[config.mk]
export PLATFORM = ihp-sg13g2
export DESIGN_NAME = rr_arb2
export DESIGN_NICKNAME = d
export VERILOG_FILES = /design/src/rtl/arb_pkg.sv /design/src/rtl/hold_timer.sv /design/src/rtl/rr_arb2.sv
export SDC_FILE = /design/constraint.sdc
export NUM_CORES = 1
export LEC_CHECK = 0
export ABC_CLOCK_PERIOD_IN_PS = 960
export BUFFER_PORTS_ARGS = -buffer_cell sg13g2_buf_2
export CAP_MARGIN = 25
export CORE_AREA = 18 18 81 84
export DETAILED_ROUTE_END_ITERATION = 10
export DIE_AREA = 0 0 99 102
export PLACE_DENSITY_LB_ADDON = 0.25
export SLEW_MARGIN = 40
export SYNTH_ARGS = -nofsm -noshare
export SYNTH_HDL_FRONTEND = slang
export SYNTH_SLANG_ARGS = --single-unit
[constraint.sdc]
create_clock -name clk -period 0.96 [get_ports clk]
set_input_delay 0.048 -clock clk [delete_from_list [all_inputs] [get_ports clk]]
set_output_delay 0.048 -clock clk [all_outputs]
set_load 0.05 [all_outputs]
[src/rtl/arb_pkg.sv]
// Shared constants for the two-requester round-robin arbiter.
package arb_pkg;

    localparam logic [1:0] IDLE    = 2'd0;
    localparam logic [1:0] GRANT_A = 2'd1;
    localparam logic [1:0] GRANT_B = 2'd2;

    localparam logic ID_A = 1'b0;
    localparam logic ID_B = 1'b1;

    localparam int unsigned TIMEOUT_DEFAULT = 15;

    typedef enum logic [1:0] {
        StIdle    = IDLE,
        StGrantA  = GRANT_A,
        StGrantB  = GRANT_B,
        StIllegal = 2'd3
    } state_e;

endpackage

[src/rtl/hold_timer.sv]
// Saturating grant-hold counter; flags the last permitted cycle of a grant.
module hold_timer #(
    parameter int unsigned CW      = 4,
    parameter int unsigned TIMEOUT = 15
) (
    input  logic clk,
    input  logic rst,
    input  logic clear,
    input  logic enable,
    output logic expired
);

    localparam logic [CW-1:0] LIMIT   = CW'(TIMEOUT - 1);
    localparam logic [CW-1:0] CNT_MAX = '1;

    logic [CW-1:0] cnt_q;

    always_ff @(posedge clk) begin
        if (rst || clear) begin
            cnt_q <= '0;
        end else if (enable && (cnt_q != CNT_MAX)) begin
            cnt_q <= cnt_q + 1'b1;
        end
    end

    assign expired = (cnt_q == LIMIT);

endmodule

[src/rtl/rr_arb2.sv]
// Two-requester round-robin arbiter with registered, mutually exclusive grants
// released on done, request drop or hold-time expiry.
module rr_arb2
    import arb_pkg::*;
#(
    parameter int unsigned TIMEOUT = TIMEOUT_DEFAULT,
    parameter int unsigned CW      = 4
) (
    input  logic clk,
    input  logic rst,
    input  logic req_a,
    input  logic req_b,
    input  logic done_a,
    input  logic done_b,
    output logic gnt_a,
    output logic gnt_b,
    output logic busy,
    output logic last,
    output logic timeout
);

    state_e state_q;
    logic   last_q;
    logic   timeout_q;
    logic   expired;

    // Counter sits at zero through every idle cycle, so each grant starts fresh.
    hold_timer #(
        .CW      (CW),
        .TIMEOUT (TIMEOUT)
    ) u_hold_timer (
        .clk     (clk),
        .rst     (rst),
        .clear   (~busy),
        .enable  (busy),
        .expired (expired)
    );

    always_ff @(posedge clk) begin
        if (rst) begin
            state_q   <= StIdle;
            last_q    <= ID_B;
            timeout_q <= 1'b0;
        end else begin
            timeout_q <= 1'b0;
            case (state_q)
                StIdle: begin
                    if (req_a && (!req_b || (last_q == ID_B))) begin
                        state_q <= StGrantA;
                        last_q  <= ID_A;
                    end else if (req_b) begin
                        state_q <= StGrantB;
                        last_q  <= ID_B;
                    end
                end
                StGrantA: begin
                    // A voluntary release takes priority over the forced one.
                    if (done_a || !req_a) begin
                        state_q <= StIdle;
                    end else if (expired) begin
                        state_q   <= StIdle;
                        timeout_q <= 1'b1;
                    end
                end
                StGrantB: begin
                    if (done_b || !req_b) begin
                        state_q <= StIdle;
                    end else if (expired) begin
                        state_q   <= StIdle;
                        timeout_q <= 1'b1;
                    end
                end
                default: state_q <= StIdle;
            endcase
        end
    end

    assign gnt_a   = (state_q == StGrantA);
    assign gnt_b   = (state_q == StGrantB);
    assign busy    = gnt_a | gnt_b;
    assign last    = last_q;
    assign timeout = timeout_q;

endmodule
---- Word-level counts from Yosys, hierarchy flattened ----
Cells that the tools add are included.
storage, ports and cells
  register bits ........................... 8
  input port bits ......................... 6
  output and inout bits ................... 5
  word-level logic and storage cells ...... 35
cells by class
  $add $sub $neg .......................... 1
  equal/unequal tests ..................... 5
  mux-type cells .......................... 12
  bitwise logic cells ..................... 2
  reduce and logical (&&, ||, !) cells .... 11
operators with widths
  cell                                                              count
  2-bit 2-to-1 mux                                                  5
  2-bit one-hot mux with 3 select lines                             1
  1-bit 2-to-1 mux                                                  5
  4-bit by 1-bit adder with 4-bit output (second input constant)    1
  4-bit == test (second input constant)                             1
  1-bit logical OR                                                  4
  4-bit inequality test (second input constant)                     1
  3-bit inequality test (second input constant)                     1
  2-bit by 1-bit == test with 1-bit output (second input constant)  1
  2-bit == test (second input constant)                             1
  1-bit logical AND                                                 2
  1-bit zero test                                                   2
  2-bit zero test                                                   1
  1-bit one-hot mux with 2 select lines                             1
  2-bit AND reduction                                               1
  2-bit nonzero test                                                1
  1-bit inverter                                                    1
  1-bit OR                                                          1

---- Longest topological paths before layout ----
Gate-level depths: netlist (run 1).
  depth after elaboration ................. 5
  gate-level depth with buffers ........... 4
  mapped depth without buffers ............ 4

---- By module ----
From an unflattened synthesis (run 1), not the netlist that was laid out.
second synthesis, totals
  cell total of the unflattened synthesis .. 50
  area, all modules ....................... 771.1 um^2
modules (own cells, without submodules)
  module      instances  cells each  area each (um^2)
  rr_arb2     1          28          422.7
  hold_timer  1          22          348.4

---- Worst setup path after synthesis (run 1) ----
No wires, ideal clock.
  kind .................................... reg2reg
  from .................................... register state_q[1]
  to ...................................... register timeout_q (netlist: timeout)
  arrival time ............................ 903 ps
  required time ........................... 824 ps
  path slack .............................. -79 ps
  cell stages (with the launch flop) ...... 5
  path buffers ............................ 0
  cells stage by stage .................... dfrbpq_1 > nor2b_2 > or2_2 > nand2b_2 > nor4_2
on the way
  word-level cells in the longest chain between the ends .. 2
  elaborated cells on any way between the ends .. 3
  those cells by class .................... eq/ne: 2; mux: 1
ends and longest elaborated chain
  element                                line           RTL
  start: declaration                     rr_arb2.sv:22  state_e state_q;
  start signal: assignment               rr_arb2.sv:41  state_q <= StIdle;
  start signal: assignment               rr_arb2.sv:49  state_q <= StGrantA;
  start signal: assignment               rr_arb2.sv:52  state_q <= StGrantB;
  2-bit == test                          n/a
  named net gnt_b                        rr_arb2.sv:16  output logic gnt_b,
  1-bit one-hot mux with 2 select lines  rr_arb2.sv:46  case (state_q)
  end signal: assignment                 rr_arb2.sv:43  timeout_q <= 1'b0;
  end signal: assignment                 rr_arb2.sv:45  timeout_q <= 1'b0;
  end signal: assignment                 rr_arb2.sv:62  timeout_q <= 1'b1;
  end: declaration                       rr_arb2.sv:24  logic timeout_q;
The timed path passes the listed nets, and every way through them passes these cells.
A chain may end at the register's enable or synchronous reset.

---- Final worst setup path (run 1) ----
  from .................................... register state_q[1]
  to ...................................... register timeout_q (netlist: timeout)
on the way
  word-level cells in the longest chain between the ends .. 2
  elaborated cells on any way between the ends .. 3
  those cells by class .................... eq/ne: 2; mux: 1
ends and longest elaborated chain
  element                                                                    line
  2-bit == test or 2-bit by 1-bit == test with 1-bit output (tied branches)  rr_arb2.sv:46
  1-bit one-hot mux with 2 select lines *                                    rr_arb2.sv:46
Every way passes the cells marked *; elsewhere a longest branch is shown, timed or not.

==> run_results.csv, run 1 <==
group,metric,value,unit
worst_setup_path,worstSetupEndpointType,"register",
synthesis,syn_area,756.6,um2
clock_tree,cts.reportedPaths.clkPinSlew,0.05,ns
worst_setup_path,worstPathRequired,0.98,ns
final_layout,fill_cells,292,
global_route,grt_pass1_wl,2.131,mm
final_layout,design_area,936.2,um2
timing,clock.fmax,1.201,GHz
floorplanning,initial_core_util,18.87,%
route,wl_metal4,16,um
synthesis,syn_inst,45,
placed_design,hpwl,1.071,mm
clock_tree,clkLatencyLatePin,0.15,ns
synthesis,syn_avg_cell_area,16.81,um2
clock_tree,cts_buffers,3,
timing,finalSetupViolCount,0,
worst_setup_path,cp_max_fo,4,
clock_tree,cts_tree,"done",
final_layout,nNetsFinal,74,
timing,skew,0.001646,ns
route,routed_via_density,5.197,
route,route.detailed.drc,0,
clock_tree,cts_buffer_depth,2,
placed_design,post-place-ws,0.1311,ns
global_route,grt_pass1_vias,374,
final_layout,drive_gt1_share,31.82,%
final_layout,area_growth_syn_to_layout,23.74,%
worst_setup_path,start_kind,"register",
global_route,antenna_found_initial,0,
worst_setup_path,crit_arrival,0.85,ns
global_route,grt_use_total,2.096,%
global_route,grt_max_degree,8,
timing,drv_fanout,0,
route,drt-wirelength-per-cell,19.38,um
timing,drv_slew,0,
timing,relSlewSlack,94.35,%
timing,hold_viol_final,0,
synthesis,synth_seq_cells,8,
floorplanning,rows,17,
clock_tree,clockRootBuffer,"buf_2",
route,metal3_wirelength,488,um
timing,rsz0062_at_grt,"false",
final_layout,multi_input_area,346.6,um2
final_layout,regArea,395.5,um2
placed_design,gp_congestion,0.4355,
pwr,vdd_drop_max,3031,uV
floorplanning,fp.dieArea,10100,um2
route,metal2Wirelength,774,um
hold_path,hold_path_class,"in -> reg",
clock_tree,postCtsHoldBufs,0,
route,vias,343,
timing,min_period,0.8328,ns
floorplanning,taps,0,
floorplanning,fp.dieW,99,um
timing,worst_slack,0.1272,ns
pwr,p_total,0.7233,mW
pwr,p_per_area,772.5,nW/um2
floorplanning,fp.dieH,102,um
placed_design,portBuffers,10,
route,drt_first_pass_iters,3,
route,dr.first_iter.drc_count,22,
timing,min_period_over_period,86.75,%
route,ant_nets,0,
floorplanning,core-area,4010,um2
job,cap_violations,0,
final_layout,stdcell_count,66,
placed_design,placed_area,909.0,um2
worst_setup_path,critical_path_class,"reg -> reg",
synthesis,ys_seq_area_share,51.80,%
synthesis,synth_cell_type_count,17,
clock_tree,post_cts_resized,0,
synthesis,synth_flop_cell,"dfrbpq_1",
timing,worst_pin_slew,0.1418,ns
clock_tree,cts_setup_buffers,0,
synthesis,ys_warn_count,1,
timing,fin_tns_setup,0,ns
run_status,status,"complete, no violations",
final_layout,diodes,0,
placed_design,dp_cells,63,
pwr,p_leak,192.5,nW
route,wirelength,1.279,mm
clock_tree,cts_max_level,1,
floorplanning,io_pins,11,
global_route,gr-total-overflow,0,
clock_tree,clock_sinks,8,
-- final cells by class --
class / count / area share (%)
multi-input combinational: 34 / 37.02
inverter: 2 / 1.163
sequential: 8 / 42.25
tie: 8 / 6.202
timing repair buffer: 11 / 10.47
clock buffer: 3 / 2.907
-- metrics by stage --
step           util (%)  hold WS [ns]
2_1_floorplan         -        0.1454
3_3_place_gp      22.67        0.2321
3_5_place_dp      22.67        0.2264
4_1_cts           23.35       0.05875
5_1_grt           23.35       0.05340
6_report          23.35       0.06570
-- worst max-delay path, stage by stage, from the launching register on --
cell and delay, ns:
dfrbpq_2 0.21, nor2b_2 0.13, nand3b_1 0.14, and2_1 0.12, nor4_2 0.10
-- power breakdown --
group | total [mW] | internal (mW) | switching, mW
clock network | 0.134 | 0.0618 | 0.0719
registers | 0.480 | 0.468 | 0.0123
logic | 0.109 | 0.0444 | 0.0646
-- synth_stat cells (2+ instances only) --
cell / number / share of area (%)
nand3b_1: 2 / 3.4
nor2_1: 4 / 3.8
nand3_1: 4 / 4.8
a21o_1: 3 / 5.0
inv_1: 2 / 1.4
nor3_1: 3 / 3.6
nor2b_2: 2 / 3.4
and2_1: 3 / 3.6
dfrbpq_1: 8 / 52
a21oi_1: 5 / 6.0
o21ai_1: 2 / 2.4
or2_2: 2 / 2.9
-- path summary, 6_finish.rpt --
check	start	end	slack, ns	depth (start not counted)
max	state_q[1]	timeout	0.13	4
min	rst	last	0.07	2
max reg2reg	state_q[1]	timeout	0.13	4
min reg2reg	u_hold_timer.cnt_q[3]	u_hold_timer.cnt_q[3]	0.32	2
-- placed cells by master (no fill, tap or decap) --
master    instances
a21o_1            3
a21oi_1           5
and2_1            3
buf_1             1
buf_2            13
dfrbpq_1          6
dfrbpq_2          2
inv_1             2
nand2_1           1
nand2b_1          1
nand2b_2          1
nand3_1           4
nand3b_1          2
nor2_1            4
nor2b_2           2
nor3_1            3
nor4_2            1
o21ai_1           2
or2_2             2
tiehi             8
-- cell families after synthesis --
family / count (synthesis) / share of synthesized area [%]
AO/OA/AOI/OAI: 10 / 13.43
AND/OR/NAND/NOR: 24 / 32.37
other: 1 / 0.9592
buffers and inverters: 2 / 1.439
flip-flops: 8 / 51.80
-- flip-flops by register name (all words and copies together) (netlist names) --
name                cells
u_hold_timer.cnt_q      4
state_q                 2
last                    1
timeout                 1
-- metal layers --
layer	global-route usage, %	vias to the layer above	share of wire, %
Metal4	0	0	1.3
Metal2	5.501	146	61
Metal5	0	-	0
Metal1	-	195	-
Metal3	3.122	2	38
No activity file was read; power rests on OpenSTA's default activity.
==> run 2: changes to the inputs <==
Settings changed: PLACE_DENSITY_LB_ADDON 0.25 to 0.12.
==> run_results.csv, run 2 (synthesis results as in run 1) <==
group,metric,value,unit
run_status,status,"complete, no violations",
floorplanning,core-area,4010,um2
pwr,p_sw,0.1584,mW
route,dr.first_iter.drc_count,8,
placed_design,gp_congestion,0.4355,
placed_design,dp_cells,63,
final_layout,stdcell_count,67,
clock_tree,cts_buffers,3,
clock_tree,clkLatencyLatePin,0.16,ns
worst_setup_path,worstPathRequired,0.91,ns
final_layout,drive_gt1_share,31.34,%
pwr,p_per_area,788.8,nW/um2
pwr,vdd_drop_max,2875,uV
floorplanning,fp.dieH,102,um
final_layout,area_growth_syn_to_layout,24.70,%
timing,min_period_over_period,83.27,%
global_route,grt_max_degree,8,
final_layout,fill_cells,300,
timing,finalSetupViolCount,0,
timing,drv_fanout,0,
job,cap_violations,0,
timing,hold_viol_final,0,
timing,drv_slew,0,
pwr,seqPwrFrac,64.4,%
final_layout,final_cell_mix,"buf_2 (13), tiehi (8), dfrbpq_1 (6), a21oi_1 (5)",
timing,relSlewSlack,93.39,%
clock_tree,clock_sinks,8,
route,ant_nets,0,
global_route,grt-busiest-layer,"Metal2",
route,vias,340,
worst_setup_path,worstSetupEndpointType,"output pin",
pwr,netSwitchingFraction,21.28,%
route,drt_first_pass_iters,4,
clock_tree,postCtsHoldBufs,0,
global_route,grt_util_metal2,5.783,%
floorplanning,io_pins,11,
global_route,grt_pass1_vias,329,
placed_design,post-place-ws,0.1734,ns
route,route.detailed.drc,0,
route,wirelength,1.315,mm
placed_design,portBuffers,10,
timing,worst_pin_slew,0.1658,ns
timing,clock.fmax,1.251,GHz
route,routed_via_density,5.075,
clock_tree,cts_max_level,1,
worst_setup_path,cp_max_fo,4,
final_layout,largest_reg_flops,4,
clock_tree,cts_tree,"done",
clock_tree,cts.reportedPaths.clkPinSlew,0.05,ns
worst_setup_path,critical_path_class,"reg -> out",
clock_tree,cts_setup_buffers,0,
floorplanning,rows,17,
global_route,antenna_found_initial,0,
placed_design,hpwl,1.079,mm
floorplanning,initial_core_util,18.87,%
final_layout,final_common_cell,"buf_2",
final_layout,finish.utilization,23.53,%
floorplanning,fp.dieW,99,um
worst_setup_path,start_kind,"register",
timing,rsz0062_at_grt,"false",
clock_tree,post_cts_resized,0,
clock_tree,clockRootBuffer,"buf_2",
final_layout,top_register,"u_hold_timer.cnt_q",
timing,skew,0.0008182,ns
pwr,p_int,0.5857,mW
global_route,grt_pass1_wl,1.994,mm
pwr,p_leak,191.8,nW
timing,worst_slack,0.1606,ns
final_layout,diodes,0,
pwr,power.share.clock,20.6,%
global_route,grt_use_total,1.971,%
global_route,use_metal3,2.453,%
global_route,gr-total-overflow,0,
pwr,pwr-share-comb,15.0,%
final_layout,nNetsFinal,74,
floorplanning,taps,0,
route,drt-wirelength-per-cell,19.63,um
clock_tree,cts_buffer_depth,2,
worst_setup_path,crit_arrival,0.75,ns
floorplanning,fp.dieArea,10100,um2
final_layout,reg_top3,"u_hold_timer.cnt_q: 4 flops, state_q: 2 flops",
hold_path,hold_path_class,"in -> reg",
timing,min_period,0.7994,ns
global_route,grt_use_metal4,0,%
-- run 2: layout make-up --
class | instances | area [um2] | area share, %
sequential | 8 | 395.5 | 41.92
multi-input combinational | 34 | 346.6 | 36.73
timing repair buffer | 11 | 97.98 | 10.38
tie | 8 | 58.06 | 6.154
clock buffer | 4 | 34.47 | 3.654
inverter | 2 | 10.89 | 1.154
-- run 2: final timing paths --
path / from / endpoint / slack (ns) / cells after the start
setup reg to reg: state_q[1] / u_hold_timer.cnt_q[2] / 0.17 / 4
hold reg to reg: u_hold_timer.cnt_q[2] / u_hold_timer.cnt_q[2] / 0.33 / 2
setup / recovery: state_q[1] / busy / 0.16 / 3
hold / removal: rst / last / 0.06 / 2
-- run 2: critical path, cell delays in order (launching register included) --
cell and delay, ns:
dfrbpq_2 0.21, nor2b_2 0.13, or2_2 0.11, buf_2 0.15
-- run 2: layer usage --
metal	vias up	wire, um
Metal5	-	0
Metal4	0	8
Metal2	139	810
Metal1	197	-
Metal3	4	496
-- run 2: stage by stage --
step,hold slack [ns],power (mW),instance area [um2],setup TNS [ns]
6_report,0.06441,0.7442,943.5,0
5_1_grt,0.05546,0.7745,943.5,0
4_1_cts,0.06500,0.7507,943.5,0
3_5_place_dp,0.2337,0.5985,909.0,0
3_3_place_gp,0.2356,0.6008,909.0,0
2_1_floorplan,0.1454,0.5636,811.0,-0.1236
-- run 2: power groups by stage --
stage / combinational (mW) / sequential, mW / clock, mW
finish: 0.112 / 0.479 / 0.153
global route: 0.122 / 0.480 / 0.173
CTS: 0.112 / 0.479 / 0.160
detailed placement: 0.112 / 0.487 / 0
global placement: 0.115 / 0.486 / 0
floorplan: 0.0725 / 0.491 / 0
==> run 3: changes to the inputs <==
Settings changed: ABC_AREA from default to 1, ABC_CLOCK_PERIOD_IN_PS 960 to 800.
Clock period 0.96 ns to 0.8 ns, I/O delays scaled along.
==> run_results.csv, run 3 <==
group,metric,value,unit
run_status,status,"complete, no violations",
worst_setup_path,crit_arrival,0.79,ns
floorplanning,rows,17,
worst_setup_path,cp_slowest_cell,"dfrbpq_2",
route,vias,391,
global_route,gr-total-overflow,0,
timing,worst_pin_slew,0.1222,ns
pwr,p_int,0.7246,mW
worst_setup_path,worst_path_largest_cell_delay,0.21,ns
hold_path,hold_path_class,"in -> reg",
clock_tree,cts_max_level,1,
pwr,netSwitchingFraction,22.53,%
global_route,grt_pass1_wl,2.174,mm
placed_design,gp_congestion,0.4355,
floorplanning,fp.dieH,102,um
global_route,grt_max_degree,6,
timing,relSlewSlack,95.13,%
route,drt_first_pass_iters,2,
final_layout,nNetsFinal,94,
final_layout,largest_reg_flops,4,
pwr,seqPwrFrac,61.4,%
floorplanning,io_pins,11,
global_route,grt_use_total,2.138,%
timing,drv_slew,0,
worst_setup_path,path_cells,"xor2_1, buf_2, buf_1, a21oi_1, nor2_1",
clock_tree,clock_sinks,8,
pwr,vdd_drop_max,3566,uV
final_layout,design_area,1056,um2
final_layout,final_common_cell,"nor2_1",
floorplanning,fp.dieArea,10100,um2
global_route,antenna_found_initial,0,
route,ant_nets,0,
global_route,grt_pass1_vias,413,
synthesis,syn_inst,62,
worst_setup_path,r2r_setup_slack,0.04,ns
synthesis,synthMostInstantiatedCell,"nor2_1",
clock_tree,cts_buffer_depth,2,
final_layout,area_growth_syn_to_layout,30.20,%
route,routed_via_density,4.494,
worst_setup_path,cp.buffers_inverters,2,
timing,hold_viol_final,0,
placed_design,portBuffers,10,
final_layout,drive_gt1_share,26.44,%
floorplanning,fp.dieW,99,um
final_layout,final_cell_mix,"nor2_1 (14), buf_2 (13), nand2_1 (11), tiehi (8), inv_1 (7)",
worst_setup_path,worstSetupEndpointType,"register",
timing,fin_tns_setup,0,ns
floorplanning,core-area,4010,um2
pwr,pwr-share-comb,19.0,%
synthesis,netlist_top_cells_count,"nor2_1 (17), nand2_1 (12), dfrbpq_1 (8), inv_1 (7), a21oi_1 (5)",
synthesis,synth_seq_cells,8,
synthesis,ys_seq_area_share,48.32,%
worst_setup_path,cp_max_fo,4,
worst_setup_path,start_kind,"register",
route,wirelength,1.378,mm
pwr,p_per_area,886.0,nW/um2
timing,skew,0.002567,ns
final_layout,top_register,"u_hold_timer.cnt_q",
worst_setup_path,crit_family,"flip-flops",
synthesis,syn_avg_cell_area,13.08,um2
route,drt-wirelength-per-cell,15.84,um
floorplanning,initial_core_util,20.23,%
timing,holdWs,0.02919,ns
timing,finalSetupViolCount,0,
final_layout,fill_cells,295,
clock_tree,cts.reportedPaths.clkPinSlew,0.05,ns
pwr,power.share.clock,19.5,%
clock_tree,cts_buffers,3,
synthesis,netlist.area_leader.share,48.32,%
floorplanning,taps,0,
pwr,p_sw,0.2108,mW
timing,min_period_over_period,94.39,%
synthesis,syn_area,811.0,um2
timing,rsz0062_at_grt,"true",
worst_setup_path,critical_path_class,"reg -> reg",
synthesis,synth_flop_cell,"dfrbpq_1",
clock_tree,clockRootBuffer,"buf_2",
synthesis,synth_cell_type_count,13,
worst_setup_path,worstPathRequired,0.84,ns
synthesis,ys_warn_count,1,
placed_design,hpwl,1.141,mm
clock_tree,cts_tree,"done",
synthesis,yosysTopAreaCell,"dfrbpq_1",
clock_tree,clkLatencyLatePin,0.16,ns
synthesis,ys_top_cells_by_area,"dfrbpq_1 (48%), nor2_1 (15%), nand2_1 (11%)",
route,dr.first_iter.drc_count,9,
timing,drv_fanout,0,
route,route.detailed.drc,0,
final_layout,diodes,0,
pwr,p_leak,184.2,nW
final_layout,finish.utilization,26.33,%
timing,clock.fmax,1.324,GHz
placed_design,placed_area,967.1,um2
final_layout,reg_top3,"u_hold_timer.cnt_q: 4 flops, state_q: 2 flops",
job,cap_violations,0,
timing,min_period,0.7551,ns
run 3: cell count changes after synthesis, sizes merged, moves of 3 or more:
cell   before  now
inv         2    8
and2        3    0
a21o        3    0
nor3        3    0
nor2        4   17
nand3       4    1
nand2       1   12
run 3: worst paths after layout:
path,to,start,cells after the start
max,u_hold_timer.cnt_q[1],state_q[0],5
min reg2reg,u_hold_timer.cnt_q[3],u_hold_timer.cnt_q[3],2
max reg2reg,u_hold_timer.cnt_q[1],state_q[0],5
min,state_q[0],rst,2
run 3: logic make-up (layout without fill, tap and decap cells):
logic type                count (synthesis)  after routing  share of synthesized area, %
and+or+nand+nor                          37             37                         35.57
buffers and inverters                     8             26                         5.593
DFF                                       8              8                         48.32
xor gates and xnor gates                  1              1                         1.790
other                                     1              8                        0.8949
AOI/OAI and AO/OA                         7              7                         7.830
run 3: layout make-up:
| class | instances | area, um2 | share of cell area (%) |
|---|---|---|---|
| inverters | 8 | 45.36 | 4.296 |
| multi-input cells | 45 | 386.5 | 36.60 |
| clock buffers | 4 | 34.47 | 3.265 |
| tie cells | 8 | 58.06 | 5.498 |
| repair buffers | 14 | 136.1 | 12.89 |
| flip-flops and latches | 8 | 395.5 | 37.46 |
run 3: routing by layer:
layer / routed length (um) / GRT usage (%) / share of wire [%] / vias to the layer above
Metal1: - / - / - / 234
Metal2: 818 / 5.454 / 59 / 157
Metal3: 559 / 3.307 / 41 / 0
Metal4: 0 / 0 / 0 / 0
Metal5: 0 / 0 / 0 / -
run 3: power by group through the flow:
stage               clock (mW)  sequential, mW  combinational, mW
floorplan                    0           0.591             0.0977
global placement             0           0.583              0.156
detailed placement           0           0.583              0.154
CTS                      0.192           0.574              0.164
global route             0.207           0.575              0.197
finish                   0.183           0.575              0.178
run 3: what timing repair did:
item                                    4_1_cts  5_1_grt
endpoints found under the setup margin        1        5
resized for setup                             2        5
hold buffers                                  0        0
pin swaps                                     1        2
setup buffers                                 1        2
run 3: metrics by stage:
stage / instances / power [mW] / worst slack (ns)
finish: 87 / 0.9356 / 0.04492
global route: 87 / 0.9799 / -0.003987
CTS: 85 / 0.9294 / 0.01956
detailed placement: 80 / 0.7364 / 0.04740
global placement: 80 / 0.7391 / 0.04468
floorplan: 69 / 0.6885 / -0.2552
